--- src/rtl/mem_pkg.sv ---
// ---------------------------------------------------------------------------
// mem_pkg
// Shared definitions for the wait-state memory model:
//   - default parameter values (width, address width, depth, wait states)
//   - rw bus encoding (RW_READ / RW_WRITE)
//   - transaction FSM state type
//   - width helpers for the wait counter and the storage index
// ---------------------------------------------------------------------------
package mem_pkg;

    localparam int DEF_DATA_WIDTH  = 16;
    localparam int DEF_ADDR_WIDTH  = 16;
    localparam int DEF_DEPTH       = 256;
    localparam int DEF_WAIT_CYCLES = 2;

    localparam logic RW_READ  = 1'b1;
    localparam logic RW_WRITE = 1'b0;

    typedef enum logic [1:0] {
        IDLE = 2'd0,
        WAIT = 2'd1,
        DONE = 2'd2
    } state_e;

    // Counter must hold WAIT_CYCLES-1; never narrower than one bit.
    function automatic int cnt_width(input int wait_cycles);
        return (wait_cycles < 1) ? 1 : $clog2(wait_cycles + 1);
    endfunction

    // Bits needed to index DEPTH words; never narrower than one bit.
    function automatic int idx_width(input int depth);
        return (depth <= 1) ? 1 : $clog2(depth);
    endfunction

endpackage

--- src/rtl/sync_ram_array.sv ---
// ---------------------------------------------------------------------------
// sync_ram_array
// DEPTH x DATA_WIDTH storage with one synchronous write port, one
// synchronous (registered) read port and an address range check.
//
// Ports:
//   clk        in   rising-edge clock
//   rst_n      in   asynchronous active-low reset (read register only)
//   en_i       in   perform an access on this edge
//   rw_i       in   RW_READ / RW_WRITE
//   addr_i     in   word address (full bus width)
//   wdata_i    in   write data
//   rdata_o    out  registered read data; holds across writes and idle
//   in_range_o out  combinational: addr_i < DEPTH
// ---------------------------------------------------------------------------
module sync_ram_array
    import mem_pkg::*;
#(
    parameter int DATA_WIDTH = DEF_DATA_WIDTH,
    parameter int ADDR_WIDTH = DEF_ADDR_WIDTH,
    parameter int DEPTH      = DEF_DEPTH
) (
    input  logic                  clk,
    input  logic                  rst_n,
    input  logic                  en_i,
    input  logic                  rw_i,
    input  logic [ADDR_WIDTH-1:0] addr_i,
    input  logic [DATA_WIDTH-1:0] wdata_i,
    output logic [DATA_WIDTH-1:0] rdata_o,
    output logic                  in_range_o
);

    localparam int IDX_W = idx_width(DEPTH);

    logic [DATA_WIDTH-1:0] mem_q [DEPTH];
    logic [DATA_WIDTH-1:0] rdata_q;
    logic [IDX_W-1:0]      idx;

    // One extra bit so DEPTH == 2**ADDR_WIDTH compares correctly.
    assign in_range_o = ({1'b0, addr_i} < (ADDR_WIDTH + 1)'(DEPTH));
    assign idx        = addr_i[IDX_W-1:0];

    // NOTE: storage has no reset; it powers up as zero in simulation and
    // must survive reset_n so committed writes persist.
    always_ff @(posedge clk) begin
        if (en_i && (rw_i == RW_WRITE) && in_range_o) begin
            mem_q[idx] <= wdata_i;
        end
    end

    // Out-of-range reads return zero rather than aliasing into the array.
    // NOTE: sequential state is assigned with <= so every register samples
    // pre-edge values regardless of block ordering.
    always_ff @(posedge clk or negedge rst_n) begin
        if (!rst_n) begin
            rdata_q <= '0;
        end else if (en_i && (rw_i == RW_READ)) begin
            rdata_q <= in_range_o ? mem_q[idx] : '0;
        end
    end

    assign rdata_o = rdata_q;

endmodule

--- src/rtl/wait_state_memory.sv ---
// ---------------------------------------------------------------------------
// wait_state_memory
// Clocked CPU-side memory model with a configurable number of wait states,
// registered read data, abortable transactions and an address-range flag.
//
// Ports:
//   clk            in   rising-edge clock
//   reset_n        in   asynchronous active-low reset
//   addrs_bus      in   word address
//   request        in   master requests an access (level-held)
//   rw             in   1 = read, 0 = write
//   data_bus_write in   write data
//   wait_          out  1 while the access is in progress
//   data_bus_read  out  registered read data
//   addr_err       out  last completed access was out of range
// ---------------------------------------------------------------------------
module wait_state_memory
    import mem_pkg::*;
#(
    parameter int DATA_WIDTH  = DEF_DATA_WIDTH,
    parameter int ADDR_WIDTH  = DEF_ADDR_WIDTH,
    parameter int DEPTH       = DEF_DEPTH,
    parameter int WAIT_CYCLES = DEF_WAIT_CYCLES
) (
    input  logic                  clk,
    input  logic                  reset_n,
    input  logic [ADDR_WIDTH-1:0] addrs_bus,
    input  logic                  request,
    input  logic                  rw,
    input  logic [DATA_WIDTH-1:0] data_bus_write,
    output logic                  wait_,
    output logic [DATA_WIDTH-1:0] data_bus_read,
    output logic                  addr_err
);

    localparam int CNT_W = cnt_width(WAIT_CYCLES);

    state_e                state_q, state_d;
    logic [CNT_W-1:0]      cnt_q, cnt_d;
    logic [ADDR_WIDTH-1:0] addr_q, addr_d;
    logic                  rw_q, rw_d;
    logic [DATA_WIDTH-1:0] wdata_q, wdata_d;
    logic                  addr_err_q;

    // Access port into the array, valid on the edge that enters DONE.
    logic                  access;
    logic [ADDR_WIDTH-1:0] acc_addr;
    logic                  acc_rw;
    logic [DATA_WIDTH-1:0] acc_wdata;
    logic                  acc_in_range;

    always_ff @(posedge clk or negedge reset_n) begin
        if (!reset_n) begin
            state_q    <= IDLE;
            cnt_q      <= '0;
            addr_q     <= '0;
            rw_q       <= RW_READ;
            wdata_q    <= '0;
            addr_err_q <= 1'b0;
        end else begin
            state_q <= state_d;
            cnt_q   <= cnt_d;
            addr_q  <= addr_d;
            rw_q    <= rw_d;
            wdata_q <= wdata_d;
            if (access) begin
                addr_err_q <= !acc_in_range;
            end
        end
    end

    // NOTE: every output of this block gets a default first so no path
    // leaves a variable unassigned and no latch is inferred.
    always_comb begin
        state_d   = state_q;
        cnt_d     = cnt_q;
        addr_d    = addr_q;
        rw_d      = rw_q;
        wdata_d   = wdata_q;
        access    = 1'b0;
        acc_addr  = addr_q;
        acc_rw    = rw_q;
        acc_wdata = wdata_q;

        unique case (state_q)
            IDLE: begin
                if (request) begin
                    addr_d  = addrs_bus;
                    rw_d    = rw;
                    wdata_d = data_bus_write;
                    if (WAIT_CYCLES == 0) begin
                        // Zero wait states: the access happens on the very
                        // edge that samples the request, so use the live bus.
                        state_d   = DONE;
                        access    = 1'b1;
                        acc_addr  = addrs_bus;
                        acc_rw    = rw;
                        acc_wdata = data_bus_write;
                    end else begin
                        state_d = WAIT;
                        cnt_d   = CNT_W'(WAIT_CYCLES - 1);
                    end
                end
            end
            WAIT: begin
                if (!request) begin
                    state_d = IDLE;
                end else if (cnt_q == '0) begin
                    state_d = DONE;
                    access  = 1'b1;
                end else begin
                    cnt_d = cnt_q - CNT_W'(1);
                end
            end
            DONE: begin
                state_d = IDLE;
            end
            default: begin
                state_d = IDLE;
            end
        endcase
    end

    sync_ram_array #(
        .DATA_WIDTH (DATA_WIDTH),
        .ADDR_WIDTH (ADDR_WIDTH),
        .DEPTH      (DEPTH)
    ) u_ram (
        .clk        (clk),
        .rst_n      (reset_n),
        .en_i       (access),
        .rw_i       (acc_rw),
        .addr_i     (acc_addr),
        .wdata_i    (acc_wdata),
        .rdata_o    (data_bus_read),
        .in_range_o (acc_in_range)
    );

    // Combinational so the master sees wait_ in the same cycle it raises
    // request; it drops only during the single DONE cycle.
    assign wait_    = request && (state_q != DONE);
    assign addr_err = addr_err_q;

endmodule

--- config.mk ---
export PLATFORM = asap7
export DESIGN_NAME = wait_state_memory
export DESIGN_NICKNAME = d
export VERILOG_FILES = /design/src/rtl/mem_pkg.sv /design/src/rtl/sync_ram_array.sv /design/src/rtl/wait_state_memory.sv
export SDC_FILE = /design/constraint.sdc
export NUM_CORES = 2
export LEC_CHECK = 0
export CORE_MARGIN = 1
export CORE_UTILIZATION = 25
export CORNER = BC
export CTS_BUF_LIST = BUFx8_ASAP7_75t_R BUFx16f_ASAP7_75t_R
export CTS_CLUSTER_SIZE = 24
export DETAILED_ROUTE_END_ITERATION = 10
export DONT_BUFFER_PORTS = 1
export GPL_TIMING_DRIVEN = 0
export PLACE_DENSITY = 0.42
export SYNTH_ARGS = -nofsm -noshare
export SYNTH_HDL_FRONTEND = slang
export SYNTH_HIERARCHICAL = 1
export SYNTH_MINIMUM_KEEP_SIZE = 0
export SYNTH_SLANG_ARGS = --single-unit
--- constraint.sdc ---
# times in ps, capacitances in fF
create_clock -name clk -period 230 [get_ports clk]
set_input_delay 46 -clock clk [delete_from_list [all_inputs] [get_ports clk]]
set_output_delay 46 -clock clk [all_outputs]
set_load 1 [all_outputs]
==> results.toml <==
[worst_setup_path]
cp-end-kind = "flop"
start_kind = "flop"
critPathMaxStageDelay_ps = 52
cp_max_fo = 10
critPathSlowestCell = "DFFASRHQNx1"
arrival_ps = 519
worstSetupPathType = "reg2reg"
path_common_cell = "BUFx12f"
crit_required_ps = 333
crit_chain = "INVx3 > BUFx12f > BUFx12f > BUFx4f > NAND2x1 > OA211x2 > OA33x2 > OA21x2 > AO21x1 > AND5x1 > OR3x1"

[sta]
clock_skew_ps = 22.3
rsz0062_at_grt = "yes"
layout_setup_ws_ps = -187
maxSlewHeadroom_pct = 33.9
setup_violations = 4130
worst_pin_slew_ps = 212
finalMaxSlewViolations = 0
fmax_mhz = 2400
hold_viol = 0
fin_crit_sh_pct = 181
period_needed_ps = 417
holdWs_ps = 44.6

[worst_hold_path]
hold_path.class = "reg2reg"

[clocking]
cts.clk_slew.worst_paths_ps = 16
root_buffer = "BUFx16f"
clock_path_buffers = 4
cts_made_buffers = 232
cts_max_level = 4
tritoncts = "built"
clock_sinks = 4150
clock_latency_ps = 128

[detailed_routing]
firstDrtPassIters = 6
via_per_inst = 9.23
drc = 0
vias = 226000
drt_first_iter_violations = 5938
wl_um = 135000
wire_per_inst_um = 5.53
drtAntennaViolNets = 0

[placed_design]
port_buffers = 0
place.gp.congestion = 0.669
dp_hpwl_um = 99900

[global_route]
track_usage_pct = 13.3
grt_pass1_vias = 175000
grt_pass1_wl_um = 167000
grt_overflow = 0
grt_start_max_net_pins = 55

[synthesis]
ys_types = 36
syn-instance-count = 21700
ys_seq_area_share_pct = 43.6
yosys_warnings = 33
synth_area_leaders = "DFFHQNx1 (43%), AO21x1 (12%), NOR2x1 (10%)"
synth.cell_area_um2 = 2780
avgSynthCellArea_um2 = 0.128
ys_ff_latch = 4150
yosys.area.top_type_share_pct = 42.9
yosys.area.top_type = "DFFHQNx1"

[power_and_ir_drop]
peakVddDrop_mv = 17.2
power_density_nw_per_um2 = 23400
power_leakage_nw = 2040
total_power_mw = 70.9

[run]
maxCapViolCount = 0

[floorplan]
io_pins = 54
fp-row-count = 390
die_h_um = 108
initial_core_util_pct = 25.1
core_area_um2 = 11100
die_area_um2 = 11600
fp.dieW_um = 108

[finish]
mostFrequentLayoutCell = "DFFHQNx1"
layout_common_cells = "DFFHQNx1 (4096), AO21x1 (3728), NOR2x1 (3184)"
areaGrowthSynthToFinish_pct = 8.71
finalNetCount = 22700
fillCellCount = 49700
diodes = 0
drive_gt1_share_pct = 30.3

[run_status]
status = "complete, but fails checks"
violations = "negative setup slack"
flip-flops by register name, indices dropped and copies added (netlist names):
register and cells:
acc_addr 16, acc_rw 1, acc_wdata 16, addr_err 1, cnt_q 2, state_q 2
u_ram/mem_q 4096, u_ram/rdata_o 16
cells in the mapped netlist:
| cell type | instances |
|---|---|
| AO31x2 | 36 |
| AO21x1 | 3799 |
| INVx1 | 1681 |
| AOI21x1 | 2 |
| NOR2x2 | 1 |
| AO222x2 | 120 |
| NOR2x1 | 3186 |
| AND5x2 | 3 |
| AND2x2 | 28 |
| BUFx8 | 1 |
| BUFx12f | 5 |
| OR2x2 | 432 |
| AO21x2 | 10 |
| AND3x4 | 140 |
| BUFx3 | 458 |
| NAND2x1 | 2330 |
| BUFx4f | 34 |
| AND3x2 | 28 |
| AND3x1 | 365 |
| OR3x1 | 19 |
| BUFx6f | 27 |
| OA211x2 | 1561 |
| AND5x1 | 33 |
| OAI21x1 | 428 |
| OA21x2 | 819 |
| TIEHIx1 | 2 |
| BUFx2 | 1596 |
| INVx2 | 1 |
| OR4x1 | 10 |
| DFFHQNx1 | 4096 |
| AND2x4 | 3 |
| OR5x1 | 1 |
| DFFASRHQNx1 | 54 |
| BUFx5 | 2 |
| OA33x2 | 384 |
| INVx5 | 1 |
report_power, final:
part	leakage (nW)	internal, mW	switching [mW]
Combinational	1410	7.10	14.2
Sequential	526	27.2	0.195
Clock	95.0	11.1	11.0
Total	2030	45.4	25.5
worst paths after layout:
check	startpoint	to	slack (ps)	cells past startpoint
max	acc_addr[1]$_DFFE_PN0P_	u_ram/rdata_o[8]$_DFFE_PN0P_	-187	11
min	u_ram/mem_q[132][7]$_DFFE_PP_	u_ram/mem_q[132][7]$_DFFE_PP_	45	2
max reg2reg	acc_addr[1]$_DFFE_PN0P_	u_ram/rdata_o[8]$_DFFE_PN0P_	-187	11
min reg2reg	u_ram/mem_q[132][7]$_DFFE_PP_	u_ram/mem_q[132][7]$_DFFE_PP_	45	2
max in group asynchronous	reset_n	acc_wdata[14]$_DFFE_PN0P_	24	14
min in group asynchronous	reset_n	acc_addr[8]$_DFFE_PN0P_	78	13
what timing repair did:
item,4_1_cts,5_1_grt
hold buffers,443,0
pin swaps,97,23
hold endpoints to repair,108,0
cloned,35,2
setup buffers,172,38
setup endpoints to repair,4131,4135
logic make-up after synthesis:
kind of cell / Yosys count / synth area share [%]
buffers and inverters: 3806 / 8.61
AOI/OAI and AO/OA: 7159 / 26.4
and+or+nand+nor: 6579 / 21.3
DFF: 4150 / 43.6
other: 2 / 0.00314
worst max-delay path, delay by kind of cell, from the launching register on:
family,cells,cell delay [ps]
AOI/OAI and AO/OA,4,100
buffers and inverters,4,96
and+or+nand+nor,3,67
DFF,1,52
cell type report:
type                            count  area (um2)  share of cell area [%]
Buffer                           2122         190                    6.30
Clock buffer                      292        87.4                    2.89
Clock inverter                    139        13.0                   0.430
Inverter                         1683        73.9                    2.44
Multi-Input combinational cell  13700        1340                    44.1
Sequential cell                  4150        1210                    40.1
Tap cell                         1564        45.6                    1.51
Tie cell                           54        2.36                  0.0781
Timing Repair Buffer              691        62.6                    2.07
stage by stage:
step	instances	worst slack (ps)	TNS, ps	utilization (%)	area, um2
after global routing	24400	-189	-551812	27.2	3030
after detailed placement	23300	-289	-790048	25.5	2830
after floorplan	21700	-24.5	-65682	-	2790
after CTS	24400	-156	-504879	27.2	3020
after global placement	23300	-288	-794199	25.5	2830
final	24400	-187	-535872	27.2	3030
per-layer routing:
| metal | track usage (%) | wire length, um |
|---|---|---|
| M7 | 0.279 | 348 |
| M6 | 0.238 | 326 |
| M5 | 3.45 | 5640 |
| M4 | 6.96 | 18100 |
| M3 | 26.0 | 62100 |
| M2 | 28.3 | 48800 |
No activity file was read; power rests on OpenSTA's default activity.
